## src/rtl/spi_shift_register.sv

```systemverilog
// Purpose: SPI frame shift register with parallel load, serial in/out and frame-complete pulse.
// Latency: one shift per ce-qualified edge; pdata_out/done update on the edge completing WIDTH shifts.
// Backpressure: none; ce qualifies each shift and the block never stalls its source.
module spi_shift_register #(
  parameter int WIDTH     = 8,
  parameter bit LSB_FIRST = 1'b0
) (
  input  logic                     clk,
  input  logic                     rst,
  input  logic                     ce,
  input  logic                     load,
  input  logic [WIDTH-1:0]         pdata_in,
  input  logic                     sin,
  output logic                     sout,
  output logic [WIDTH-1:0]         pdata_out,
  output logic [$clog2(WIDTH)-1:0] bit_cnt,
  output logic                     busy,
  output logic                     done
);

  localparam int             CW   = $clog2(WIDTH);
  localparam logic [CW-1:0]  LAST = CW'(WIDTH - 1);

  // A one-bit frame has no meaningful shift direction; refuse to elaborate it.
  generate
    if (WIDTH < 2) begin : g_bad_width
      $error("spi_shift_register: WIDTH must be at least 2");
    end
  endgenerate

  logic [WIDTH-1:0] shreg;
  logic [WIDTH-1:0] shifted;
  logic             shift_en;
  logic             last_shift;

  // Next shift-register value for a shift, direction fixed at elaboration.
  generate
    if (LSB_FIRST) begin : g_lsb
      always_comb shifted = {sin, shreg[WIDTH-1:1]};
      assign sout = shreg[0];
    end else begin : g_msb
      always_comb shifted = {shreg[WIDTH-2:0], sin};
      assign sout = shreg[WIDTH-1];
    end
  endgenerate

  // load outranks ce, so a coincident load swallows the shift (and any completion).
  assign shift_en   = ce && !load;
  // Idle has bit_cnt == 0, so this only fires on the final shift of a live frame.
  assign last_shift = (bit_cnt == LAST);

  // Data path: parallel load or serial shift; otherwise hold.
  always_ff @(posedge clk or posedge rst) begin
    if (rst) begin
      shreg <= '0;
    end else if (load) begin
      shreg <= pdata_in;
    end else if (ce) begin
      shreg <= shifted;
    end
  end

  // Frame control: counting, busy tracking, capture of the received word and done pulse.
  always_ff @(posedge clk or posedge rst) begin
    if (rst) begin
      bit_cnt   <= '0;
      busy      <= 1'b0;
      done      <= 1'b0;
      pdata_out <= '0;
    end else if (load) begin
      // Frame start; also aborts a frame in flight without reporting it.
      bit_cnt <= '0;
      busy    <= 1'b1;
      done    <= 1'b0;
    end else if (shift_en) begin
      if (last_shift) begin
        bit_cnt   <= '0;
        busy      <= 1'b0;
        done      <= 1'b1;
        pdata_out <= shifted;
      end else if (!busy) begin
        // Receive-only frame started by the first strobe, no load needed.
        bit_cnt <= CW'(1);
        busy    <= 1'b1;
        done    <= 1'b0;
      end else begin
        bit_cnt <= bit_cnt + CW'(1);
        done    <= 1'b0;
      end
    end else begin
      done <= 1'b0;
    end
  end

endmodule

```

## config.mk

```make
export PLATFORM = asap7
export DESIGN_NAME = spi_shift_register
export DESIGN_NICKNAME = d
export VERILOG_FILES = /design/src/rtl/spi_shift_register.sv
export SDC_FILE = /design/constraint.sdc
export NUM_CORES = 1
export LEC_CHECK = 0
export BUFFER_PORTS_ARGS = -buffer_cell BUFx2_ASAP7_75t_R
export CAP_MARGIN = 10
export CELL_PAD_IN_SITES_DETAIL_PLACEMENT = 1
export CELL_PAD_IN_SITES_GLOBAL_PLACEMENT = 1
export CORE_MARGIN = 1.2
export CORE_UTILIZATION = 42
export CORNER = WC
export DETAILED_ROUTE_END_ITERATION = 6
export HOLD_SLACK_MARGIN = 2.0
export PLACE_DENSITY_LB_ADDON = 0.1
export SLEW_MARGIN = 10
export SYNTH_ARGS = -nofsm -noshare
export SYNTH_HDL_FRONTEND = slang
export SYNTH_SLANG_ARGS = --single-unit
```

## constraint.sdc

```tcl
# times in ps, capacitances in fF
create_clock -name clk -period 370 [get_ports clk]
set_clock_uncertainty 15 [all_clocks]
set_input_delay 18.5 -clock clk [delete_from_list [all_inputs] [get_ports clk]]
set_output_delay 18.5 -clock clk [all_outputs]
set_load 3 [all_outputs]
```

=== Word-level counts from Yosys, hierarchy flattened ===
Cells that the tools add are included.

* Bits in registers: 21
* Bits of input ports: 13
* Output and inout bits: 14
* Word-level logic and storage cells: 25

* Add/sub/neg operators: 1
* Eq/ne operators: 1
* Muxes and demuxes: 12
* Bitwise gates (word level): 1
* Reduce and logical (&&, ||, !) cells: 5

{| class="wikitable"
|+ Operator list
! operator !! number
|-
| 2-to-1 mux 8 bit || 2
|-
| 2-to-1 mux 3 bit || 4
|-
| 2-to-1 mux 1 bit || 6
|-
| nonzero test 2 bit || 2
|-
| adder 3 x 1 -> 3 bit, second input constant || 1
|-
| == test 3 bit, second input constant || 1
|-
| AND reduction 3 bit || 1
|-
| logical AND 1 bit || 1
|-
| logical NOT 1 bit || 1
|-
| NOT 1 bit || 1
|}

=== Logic depth before layout (Yosys ltp) ===
Gate-level depths: netlist of the first run.

* Word-level depth: 5
* Gate-level depth with buffers: 7
* Depth with buffers taken out: 5

=== Least setup slack after synthesis of the first run ===
No wires, ideal clock.

* Path type: register to register
* Start point: register bit_cnt[1]
* End point: register pdata_out[1]
* Library setup time: 34.3 ps
* Arrival: 300.1 ps
* Required time: 320.7 ps
* Path slack: 20.6 ps
* Cell stages (with the launch flop): 5
* Buffers on the path: 1
* Clock period less this slack: 349.4 ps
* Cells stage by stage: DFFASRHQNx1 OR5x2 INVx5 BUFx12f OA21x2

* Cells in the longest elaborated chain, start to end: 2

{| class="wikitable"
|+ Ends and longest elaborated chain
! element !! line !! text
|-
| start, declared || 16 || <nowiki>output logic [$clog2(WIDTH)-1:0] bit_cnt,</nowiki>
|-
| start signal, assigned || 87 || <nowiki>bit_cnt <= bit_cnt + CW'(1);</nowiki>
|-
| == test 3 bit || 50 || <nowiki>assign last_shift = (bit_cnt == LAST);</nowiki>
|-
| AND reduction 3 bit (no source line) || - ||
|-
| end signal, assigned || 80 || <nowiki>pdata_out <= shifted;</nowiki>
|-
| end, declared || 15 || <nowiki>output logic [WIDTH-1:0] pdata_out,</nowiki>
|}

Every way passes these cells.
A chain may end at the register's enable or synchronous reset.

=== Worst setup path in the final report of the first run ===
* Start point: register bit_cnt[2]
* End point: register pdata_out[5]

The elaborated chain is that of the path after synthesis.

==> results.txt, run 1 <==
----------------------------------------------------
[Outcome]
  Result of the run ... finished, final reports clean

[Pwr]
  Power density cells ... 4810 mW/mm^2
  Leakage power total ... 196 nW
  Worst vdd rail ir drop ... 1.54 mV
  Pwr Total ... 0.100 mW

[GRT]
  Vias in the first global route ... 1202
  Total global-route track usage ... 6.00%
  Total gr overflow ... 0
  Maximum number of pins on one net before global-route repair ... 22
  First-pass GRT wire length ... 527 um

[Yosys]
  Flip-flop and latch count after synthesis ... 21
  Sequential-to-total area share from yosys stat ... 52.3%
  Mean instance size in the synthesized netlist ... 0.146 sq um
  Cells after synthesis ... 104
  Summed instance area of the synthesized netlist ... 15.2 sq um
  Count of distinct cell types in the synthesized netlist ... 17
  Total of warnings raised by yosys ... 1

[Min path]
  HP Class ... input port to flop
  Cells on Worst Hold Path ... 4
  Destination of the worst hold path ... shreg[7]$_DFFE_PP0P_
  Start point of the worst hold path ... pdata_in[7]

[Layout]
  Sequential cell area in the final layout ... 7.96 sq um
  Commonest cells after routing, fill and taps aside ... BUFx2_ASAP7_75t_R (56), DFFASRHQNx1_ASAP7_75t_R (21), TIEHIx1_ASAP7_75t_R (21)
  Layout cell share with drive strength beyond 1 ... 46.6%
  Area taken by multi-input logic gates ... 5.39 sq um
  Total inserted antenna cells ... 0
  Area delta synth->final ... 37.1%
  Most common library cell in the layout ignoring fill and taps ... BUFx2_ASAP7_75t_R
  Layout Nets ... 190
  # fillers ... 275

[STA]
  Setup TNS ... 0 ps
  Final Max Tran Viols ... 0
  Final critical-path required period ... 350 ps
  Number of hold-slack violations in the final timing report ... 0
  Setup violation total in the final timing report ... 0
  Fmax achieved ... 2.86 GHz
  Post-layout worst setup margin ... 20.0 ps
  Worst-case headroom to the max-slew limit ... 57.2%
  Setup repair after global routing missed its margin ... no
  Portion of the clock cycle consumed by the worst path in the final layout ... 94.6%
  Slew at the pin with the worst max-slew slack ... 137 ps

[Critical path]
  Type of destination of the critical path ... flop
  Critical Path Fanout Max ... 15
  Crit start category ... flop
  Cells traversed along the worst timing path ... OR5x2 > INVx5 > OA21x2
  Critical-path cell with the highest stage delay ... DFFASRHQNx1_ASAP7_75t_R
  R2r startpoint ... bit_cnt[2]$_DFFE_PP0P_
  Data required, critical path ... 401 ps
  Highest cell delay on the worst timing path ... 122 ps
  Category of the most critical setup path ... flop to flop
  R2R Setup Slk ... 20 ps
  Data arrival, critical path ... 381 ps
  R2r endpoint ... pdata_out[5]$_DFFE_PP0P_
  Cells on worst reg2reg path ... 3

[Clocking]
  Clock edge transition at the registers on the reported setup and hold paths ... 57 ps
  Sink count of the clock tree ... 21
  Post-CTS setup buffers ... 0
  Number of buffers on the longest clock path ... 2
  Total clock buffers created by CTS ... 3
  Cts hold-fix bufs ... 20
  Maximum level of the CTS H-tree ... 1
  Buffer cell driving the clock tree root ... BUFx2_ASAP7_75t_R
  TritonCTS clock tree ... built
  Skew-Pair Late Insertion Delay ... 71 ps
  Cells resized by post-CTS repair ... 0

[Placement]
  DPL Wire Length ... 230 um
  Pre-CTS WS ... 27.2 ps
  Placer's final routability congestion estimate ... 0.494
  Count of buffers from port buffering ... 26

[Routing]
  Detailed-route DRC error count ... 0
  Number of optimization iterations in the first detailed-route pass ... 2
  WL M4 ... 22 um
  Routed M3 length ... 164 um
  Number of routed nets with antenna violations ... 0
  Detailed-route via count ... 1170
  Post-Route WL ... 323 um
  Sum of routed wire segments on M2 ... 115 um
  Average routed wire per standard cell ... 1.48 um
  Vias per cell ... 5.37
  Detailed Route Iter0 Violations ... 6

[Die]
  Boundary Pins ... 27
  Chip Height ... 8.42 um
  Count of standard-cell rows ... 21
  Area of the die ... 70.9 sq um
  Die W ... 8.42 um
  Core region area ... 33.7 sq um
  Effective utilization at floorplan ... 45.2%

[Job]
  Count of max-cap constraint violations ... 0

----------------------------------------------------
-- how the worst max path moves through the flow --
stage | slack (ps) | cells after the start | endpoint | startpoint
detailed placement | 27 | 3 | pdata_out[6]$_DFFE_PP0P_ | bit_cnt[2]$_DFFE_PP0P_
CTS | 21 | 3 | pdata_out[5]$_DFFE_PP0P_ | bit_cnt[2]$_DFFE_PP0P_
finish | 20 | 3 | pdata_out[5]$_DFFE_PP0P_ | bit_cnt[2]$_DFFE_PP0P_
global route | 13 | 3 | pdata_out[5]$_DFFE_PP0P_ | bit_cnt[2]$_DFFE_PP0P_
floorplan | 21 | 4 | pdata_out[1]$_DFFE_PP0P_ | bit_cnt[1]$_DFFE_PP0P_
global placement | 35 | 3 | pdata_out[7]$_DFFE_PP0P_ | bit_cnt[2]$_DFFE_PP0P_
-- cells by family (layout without fill, tap and decap cells) --
group | count (synthesis) | in the layout | synth area share (%)
buf+inv | 26 | 78 | 12.0
flops | 21 | 21 | 52.3
other cells | 1 | 21 | 0.287
compound gates | 28 | 28 | 18.8
simple gates | 28 | 28 | 16.7
-- through the flow --
stage	area [sq um]	std cells	util, %	hold slack (ps)
2_1_floorplan	16.1	124	-	13.4
3_3_place_gp	18.8	192	55.9	38.3
3_5_place_dp	18.8	192	55.9	39.9
4_1_cts	20.7	216	61.5	3.00
5_1_grt	20.9	218	61.9	2.98
6_report	20.9	218	61.9	4.91
-- synth_stat cells --
library cell	number	share of area, %
NAND2x1_ASAP7_75t_R	15	8.6
NOR2x1_ASAP7_75t_R	3	1.7
BUFx12f_ASAP7_75t_R	2	3.4
OA21x2_ASAP7_75t_R	10	6.7
BUFx2_ASAP7_75t_R	3	1.4
OA211x2_ASAP7_75t_R	9	6.9
OR5x1_ASAP7_75t_R	1	0.77
OR5x2_ASAP7_75t_R	1	0.86
OR3x1_ASAP7_75t_R	4	2.3
AND4x1_ASAP7_75t_R	1	0.67
DFFASRHQNx1_ASAP7_75t_R	21	52
AND2x2_ASAP7_75t_R	3	1.7
AO21x1_ASAP7_75t_R	9	5.2
INVx5_ASAP7_75t_R	1	0.67
TIEHIx1_ASAP7_75t_R	1	0.29
INVx1_ASAP7_75t_R	19	5.5
INVx8_ASAP7_75t_R	1	0.96
-- layout make-up --
cell class	instances	share of cell area [%]
Multi-Input combinational cell	56	25.9
Tap cell	42	5.87
Sequential cell	21	38.2
Timing Repair Buffer	53	18.5
Tie cell	21	4.40
Inverter	21	5.17
Clock buffer	4	2.03
-- routing by layer --
metal  part of all wire [%]  track usage (%)  vias to the layer above
M6                        0                0                        0
M5                      6.2             2.80                        0
M4                      6.8             2.15                       20
M1                        -                -                      456
M7                        0                0                        -
M3                       51             13.1                       54
M2                       36             11.3                      640
-- sequential cells by signal, indices dropped and copies added, names as in the netlist --
name,flops
shreg,8
done,1
busy,1
pdata_out,8
bit_cnt,3
-- power by group --
part	total, mW	internal [mW]	leakage [nW]	switching (mW)
combinational	0.0236	0.0118	140	0.0117
sequential	0.0454	0.0426	48.5	0.00269
clock	0.0314	0.0154	7.07	0.0160
-- worst max-delay path, delay by kind of cell, from the launching register on --
| kind | cells | cell delay (ps) |
|---|---|---|
| flip-flops | 1 | 122 |
| buffers and inverters | 1 | 37 |
| AO/OA/AOI/OAI | 1 | 40 |
| AND/OR/NAND/NOR | 1 | 111 |
Power figures use the tool's default switching activity.
==> run 2: changes to the inputs <==
--- a/config.mk
+++ b/config.mk
@@ -14,7 +14,7 @@
 export CORNER = WC
 export DETAILED_ROUTE_END_ITERATION = 6
 export HOLD_SLACK_MARGIN = 2.0
-export PLACE_DENSITY_LB_ADDON = 0.1
+export PLACE_DENSITY = 0.86
 export SLEW_MARGIN = 10
 export SYNTH_ARGS = -nofsm -noshare
 export SYNTH_HDL_FRONTEND = slang
==> run 2 against run 1 <==
Via count is 0.68% lower. Wire length is 9.3% higher. Global-route usage is 0.072 points higher. Sequential cell count stayed put. First-iteration DRC count grew to 4.7 times the previous value. Combinational power is 3% higher. Fmax is 0.45% lower. Die area stayed put. Highest routed layer unchanged.
==> results.txt, run 2 (synthesis gave the netlist of run 1 again) <==
----------------------------------------------------
[Routing]
  Average routed wire per standard cell ... 1.61 um (+8.8%)
  Detailed-route via count ... 1162 (-0.68%)
  Number of optimization iterations in the first detailed-route pass ... 3 (+1)
  Vias per cell ... 5.31 (-1.1%)
  Detailed Route Iter0 Violations ... 28 (+22)
  Detailed-route DRC error count ... 0 (unchanged)
  Post-Route WL ... 353 um (+9.3%)
  Number of routed nets with antenna violations ... 0 (unchanged)

[GRT]
  Vias in the first global route ... 1196 (-0.50%)
  Total gr overflow ... 0 (unchanged)
  Maximum number of pins on one net before global-route repair ... 22 (unchanged)
  Total global-route track usage ... 6.07% (+0.072 points)
  First-pass GRT wire length ... 536 um (+1.7%)

[Layout]
  Layout Nets ... 191 (+0.53%)
  Total inserted antenna cells ... 0 (unchanged)
  # fillers ... 276 (+0.36%)
  Cell Count, Final, Fillers Out ... 219 (+0.46%)
  Most common library cell in the layout ignoring fill and taps ... BUFx2_ASAP7_75t_R
  Final core occ ... 62.1% (+0.17 points)
  Final design instance area without fill ... 20.9 sq um (+0.28%)
  Largest registers ... pdata_out: 8 flops, shreg: 8 flops, bit_cnt: 3 flops
  Area delta synth->final ... 37.4%
  Layout cell share with drive strength beyond 1 ... 46.9% (+0.30 points)
  Commonest cells after routing, fill and taps aside ... BUFx2_ASAP7_75t_R (56), DFFASRHQNx1_ASAP7_75t_R (21), TIEHIx1_ASAP7_75t_R (21)

[Die]
  Boundary Pins ... 27 (unchanged)
  Chip Height ... 8.42 um (unchanged)
  Core region area ... 33.7 sq um (unchanged)
  Effective utilization at floorplan ... 45.2% (unchanged)
  Die W ... 8.42 um (unchanged)
  Area of the die ... 70.9 sq um (unchanged)
  Count of standard-cell rows ... 21 (unchanged)

[STA]
  Setup violation total in the final timing report ... 0 (unchanged)
  Setup TNS ... 0 ps (unchanged)
  Worst-case headroom to the max-slew limit ... 72.2% (+15 points)
  Slew at the pin with the worst max-slew slack ... 89.0 ps (-47.8 ps)
  Setup repair after global routing missed its margin ... no
  Final Max Tran Viols ... 0 (unchanged)
  Number of hold-slack violations in the final timing report ... 0 (unchanged)
  Final critical-path required period ... 352 ps (+1.57 ps)
  Fmax achieved ... 2.84 GHz (-0.45%)
  Portion of the clock cycle consumed by the worst path in the final layout ... 95.0% (+0.42 points)

[Pwr]
  Power density cells ... 4480 mW/mm^2 (-6.8%)
  Worst vdd rail ir drop ... 1.55 mV (+0.62%)
  Leakage power total ... 196 nW (+0.24%)

[Placement]
  Count of buffers from port buffering ... 26 (unchanged)
  DPL Wire Length ... 224 um (-2.4%)
  Placed cell count ... 191 (-0.52%)
  Cell area after placement ... 18.8 sq um (-0.39%)
  Placer's final routability congestion estimate ... 0.485 (-1.8%)

[Clocking]
  Clock edge transition at the registers on the reported setup and hold paths ... 54 ps (-3 ps)
  Cells resized by post-CTS repair ... 0 (unchanged)
  Skew-Pair Late Insertion Delay ... 69 ps (-2 ps)
  Buffer cell driving the clock tree root ... BUFx2_ASAP7_75t_R
  Sink count of the clock tree ... 21 (unchanged)
  TritonCTS clock tree ... built
  Total clock buffers created by CTS ... 3 (unchanged)
  Maximum level of the CTS H-tree ... 1 (unchanged)
  Number of buffers on the longest clock path ... 2 (unchanged)

[Critical path]
  Crit start category ... flop
  Critical Path Fanout Max ... 15 (unchanged)
  Data required, critical path ... 399 ps (about the same)
  Category of the most critical setup path ... flop to flop
  Data arrival, critical path ... 381 ps (about the same)
  Type of destination of the critical path ... flop

[Min path]
  HP Class ... input port to flop

[Job]
  Count of max-cap constraint violations ... 0 (unchanged)

[Outcome]
  Result of the run ... finished, final reports clean

----------------------------------------------------
## run 2: cell count changes in the layout (fill, tap and decap cells not counted)
| cell | previous run | this run |
|---|---|---|
| BUFx10_ASAP7_75t_R | 1 | 0 |
| BUFx4f_ASAP7_75t_R | 0 | 1 |
| BUFx6f_ASAP7_75t_R | 0 | 1 |
## run 2: layer usage
layer | wire (um) | share of wire (%) | up-vias | track usage (%)
M1 | - | - | 458 | -
M2 | 127 | 36 | 640 | 12.2
M3 | 190 | 54 | 49 | 13.3
M4 | 19 | 5.4 | 15 | 2.03
M5 | 14 | 4.0 | 0 | 1.99
M6 | 0 | 0 | 0 | 0
M7 | 0 | 0 | - | 0
## run 2: worst paths after layout
check,startpoint,end,slack [ps],cells after the start
worst max-delay path,bit_cnt[2]$_DFFE_PP0P_,pdata_out[7]$_DFFE_PP0P_,18,3
worst min-delay path,pdata_in[1],shreg[1]$_DFFE_PP0P_,7,4
worst max register to register,bit_cnt[2]$_DFFE_PP0P_,pdata_out[7]$_DFFE_PP0P_,18,3
worst min register to register,shreg[3]$_DFFE_PP0P_,pdata_out[4]$_DFFE_PP0P_,84,2
max in group asynchronous,rst,shreg[2]$_DFFE_PP0P_,229,6
min in group asynchronous,rst,pdata_out[7]$_DFFE_PP0P_,19,5
## run 2: final cells by class
type | count | area (sq um) | share of cell area [%]
tie | 21 | 0.919 | 4.39
inverter | 21 | 1.08 | 5.16
multi-input combinational | 56 | 5.39 | 25.8
timing repair buffer | 54 | 4.05 | 19.4
sequential | 21 | 7.96 | 38.0
tap | 42 | 1.22 | 5.85
clock buffer | 4 | 0.292 | 1.39
## run 2: stage by stage
step | setup slack [ps] | hold WS (ps) | total power, mW
4_1_cts | 19.0 | 5.19 | 0.0928
2_1_floorplan | 20.6 | 13.4 | 0.0617
5_1_grt | 11.2 | 4.40 | 0.0971
3_5_place_dp | 27.1 | 39.3 | 0.0667
6_report | 18.5 | 7.44 | 0.0938
3_3_place_gp | 35.3 | 38.4 | 0.0663
## run 2: power by group
part / switching, mW / internal, mW / total [mW]
Combinational: 0.0121 / 0.0121 / 0.0244
Clock: 0.0155 / 0.00859 / 0.0241
Sequential: 0.00265 / 0.0426 / 0.0453
## run 2: repair_timing
item,in CTS,in global routing
setup buffers,0,0
hold endpoints to repair,32,4
hold buffers,20,2
## run 2: worst max-delay path, cell delays in order, from the launching register on
cell and delay [ps]:
DFFASRHQNx1_ASAP7_75t_R 122, OR5x2_ASAP7_75t_R 111, INVx5_ASAP7_75t_R 37, OA21x2_ASAP7_75t_R 40
==> run 3: changes to the inputs <==
--- a/config.mk
+++ b/config.mk
@@ -9,7 +9,7 @@
 export CAP_MARGIN = 10
 export CELL_PAD_IN_SITES_DETAIL_PLACEMENT = 1
 export CELL_PAD_IN_SITES_GLOBAL_PLACEMENT = 1
-export CORE_MARGIN = 1.2
+export CORE_MARGIN = 2.5
 export CORE_UTILIZATION = 42
 export CORNER = WC
 export DETAILED_ROUTE_END_ITERATION = 6
==> run 3 against run 2 <==
Via count rose by 4.1%. Die area increased by 71%. Sequential share of layout area down 0.50 points. Register-to-register slack worse by 2 ps.
==> results.txt, run 3 (synthesis gave the netlist of run 1 again) <==
----------------------------------------------------
[Outcome]
  Result of the run ... finished, final reports clean

[Routing]
  Average routed wire per standard cell ... 1.82 um (+13%)
  Detailed-route via count ... 1210 (+4.1%)
  Detailed Route Iter0 Violations ... 35 (+25%)
  Post-Route WL ... 402 um (+14%)
  Number of routed nets with antenna violations ... 0 (unchanged)
  Detailed-route DRC error count ... 0 (unchanged)
  Number of optimization iterations in the first detailed-route pass ... 3 (unchanged)
  Vias per cell ... 5.48 (+3.2%)

[Critical path]
  R2r endpoint ... pdata_out[7]$_DFFE_PP0P_
  Highest cell delay on the worst timing path ... 125 ps (+3 ps)
  Data required, critical path ... 401 ps (+2 ps)
  R2r startpoint ... bit_cnt[2]$_DFFE_PP0P_
  Critical Path Fanout Max ... 15 (unchanged)
  Type of destination of the critical path ... flop
  Cells on worst reg2reg path ... 3 (unchanged)
  Cells traversed along the worst timing path ... OR5x2 > INVx5 > OA21x2
  Category of the most critical setup path ... flop to flop
  Crit start category ... flop
  Data arrival, critical path ... 384 ps (+3 ps)
  Critical-path cell with the highest stage delay ... DFFASRHQNx1_ASAP7_75t_R
  R2R Setup Slk ... 17 ps (-2 ps)

[STA]
  Setup TNS ... 0 ps (unchanged)
  Number of hold-slack violations in the final timing report ... 0 (unchanged)
  Final hold slack ... 5.96 ps (-1.48 ps)
  Post-layout worst setup margin ... 16.7 ps (-1.74 ps)
  Setup repair after global routing missed its margin ... no
  Final Max Tran Viols ... 0 (unchanged)
  Worst-case headroom to the max-slew limit ... 71.2% (-0.98 points)
  Fmax achieved ... 2.83 GHz (-0.49%)
  Slew at the pin with the worst max-slew slack ... 92.2 ps (+3.14 ps)
  Final critical-path required period ... 353 ps (+1.74 ps)
  Portion of the clock cycle consumed by the worst path in the final layout ... 95.5% (+0.47 points)
  Setup violation total in the final timing report ... 0 (unchanged)

[GRT]
  M3 track demand over resource in global routing ... 8.28% (-5.0 points)
  Total gr overflow ... 0 (unchanged)
  Maximum number of pins on one net before global-route repair ... 22 (unchanged)
  M4 track utilization from global routing ... 1.96% (-0.068 points)
  Top Usage Layer GRT ... M3
  Total global-route track usage ... 3.88% (-2.2 points)
  Global routing usage on M2 ... 7.33% (-4.9 points)
  First-pass GRT wire length ... 601 um (+12%)
  Vias in the first global route ... 1165 (-2.6%)

[Clocking]
  Skew-Pair Late Insertion Delay ... 71 ps (+2 ps)
  Post-CTS setup buffers ... 0 (unchanged)
  Buffer cell driving the clock tree root ... BUFx2_ASAP7_75t_R
  Total clock buffers created by CTS ... 3 (unchanged)
  Maximum level of the CTS H-tree ... 1 (unchanged)
  Number of buffers on the longest clock path ... 2 (unchanged)
  Sink count of the clock tree ... 21 (unchanged)
  TritonCTS clock tree ... built
  Cells resized by post-CTS repair ... 0 (unchanged)
  Cts hold-fix bufs ... 20 (unchanged)
  Clock edge transition at the registers on the reported setup and hold paths ... 57 ps (+3 ps)

[Placement]
  Placer's final routability congestion estimate ... 0.475 (-2.0%)
  Placed cell count ... 191 (unchanged)
  Count of buffers from port buffering ... 26 (unchanged)
  Cell area after placement ... 18.8 sq um (unchanged)
  Pre-CTS WS ... 27.9 ps (+0.859 ps)
  DPL Wire Length ... 271 um (+21%)

[Pwr]
  Power density cells ... 4800 mW/mm^2 (+7.0%)
  Pwr Total ... 0.102 mW (+8.4%)
  Leakage power total ... 201 nW (+2.6%)
  Worst vdd rail ir drop ... 1.39 mV (-10%)

[Job]
  Count of max-cap constraint violations ... 0 (unchanged)

[Layout]
  Cell Count, Final, Fillers Out ... 221 (+0.91%)
  Commonest cells after routing, fill and taps aside ... BUFx2_ASAP7_75t_R (57), DFFASRHQNx1_ASAP7_75t_R (21), TIEHIx1_ASAP7_75t_R (21)
  Final core occ ... 62.9% (+0.82 points)
  Largest registers ... pdata_out: 8 flops, shreg: 8 flops, bit_cnt: 3 flops
  Layout cell share with drive strength beyond 1 ... 47.5% (+0.59 points)
  Sequential cell area in the final layout ... 7.96 sq um (unchanged)
  Total inserted antenna cells ... 0 (unchanged)
  Final design instance area without fill ... 21.2 sq um (+1.3%)
  Area taken by multi-input logic gates ... 5.39 sq um (unchanged)
  Most common library cell in the layout ignoring fill and taps ... BUFx2_ASAP7_75t_R
  Area delta synth->final ... 39.3%
  Layout Nets ... 193 (+1.0%)
  # fillers ... 270 (-2.2%)

[Die]
  Count of standard-cell rows ... 21 (unchanged)
  Boundary Pins ... 27 (unchanged)
  Die W ... 11.0 um (+31%)
  Core region area ... 33.7 sq um (unchanged)
  Chip Height ... 11.0 um (+31%)
  Area of the die ... 121 sq um (+71%)
  Effective utilization at floorplan ... 45.2% (unchanged)

[Min path]
  HP Class ... input port to flop
  Destination of the worst hold path ... shreg[3]$_DFFE_PP0P_
  Start point of the worst hold path ... pdata_in[3]
  Cells on Worst Hold Path ... 4 (unchanged)

----------------------------------------------------
==> run 3: changes by cell type in the layout (fill, tap and decap cells not counted), sizes merged <==
cell,delta
BUF,+2
==> run 3: layout make-up <==
type	count	area share (%)
clock buffer	4	1.99
tie	21	4.33
timing repair buffer	56	19.8
tap	42	5.78
sequential	21	37.6
multi-input combinational	56	25.4
inverter	21	5.09
==> run 3: metal layers <==
layer | up-vias | share of wire (%) | routed length, um
M1 | 462 | - | -
M2 | 665 | 33 | 133
M3 | 65 | 53 | 215
M4 | 18 | 9.2 | 37
M5 | 0 | 3.7 | 15
M6 | 0 | 0 | 0
M7 | - | 0 | 0
==> run 3: power breakdown <==
part / total [mW] / switching (mW) / internal, mW
registers: 0.0454 / 0.00271 / 0.0426
logic: 0.0249 / 0.0124 / 0.0123
clock network: 0.0314 / 0.0160 / 0.0154
total: 0.102 / 0.0311 / 0.0704
==> run 3: worst max-delay path by stage <==
stage	startpoint	cells after the start	end	slack (ps)
global placement	bit_cnt[2]$_DFFE_PP0P_	3	pdata_out[7]$_DFFE_PP0P_	35
CTS	bit_cnt[2]$_DFFE_PP0P_	3	pdata_out[7]$_DFFE_PP0P_	21
detailed placement	bit_cnt[2]$_DFFE_PP0P_	3	pdata_out[7]$_DFFE_PP0P_	28
floorplan	bit_cnt[1]$_DFFE_PP0P_	4	pdata_out[1]$_DFFE_PP0P_	21
finish	bit_cnt[2]$_DFFE_PP0P_	3	pdata_out[7]$_DFFE_PP0P_	17
global route	bit_cnt[2]$_DFFE_PP0P_	3	pdata_out[7]$_DFFE_PP0P_	10
==> run 3: worst max-delay path: cells and delay by family, from the launching register on <==
kind | cells | cell delay [ps]
buf+inv | 1 | 37
compound gates | 1 | 40
simple gates | 1 | 111
flops | 1 | 125
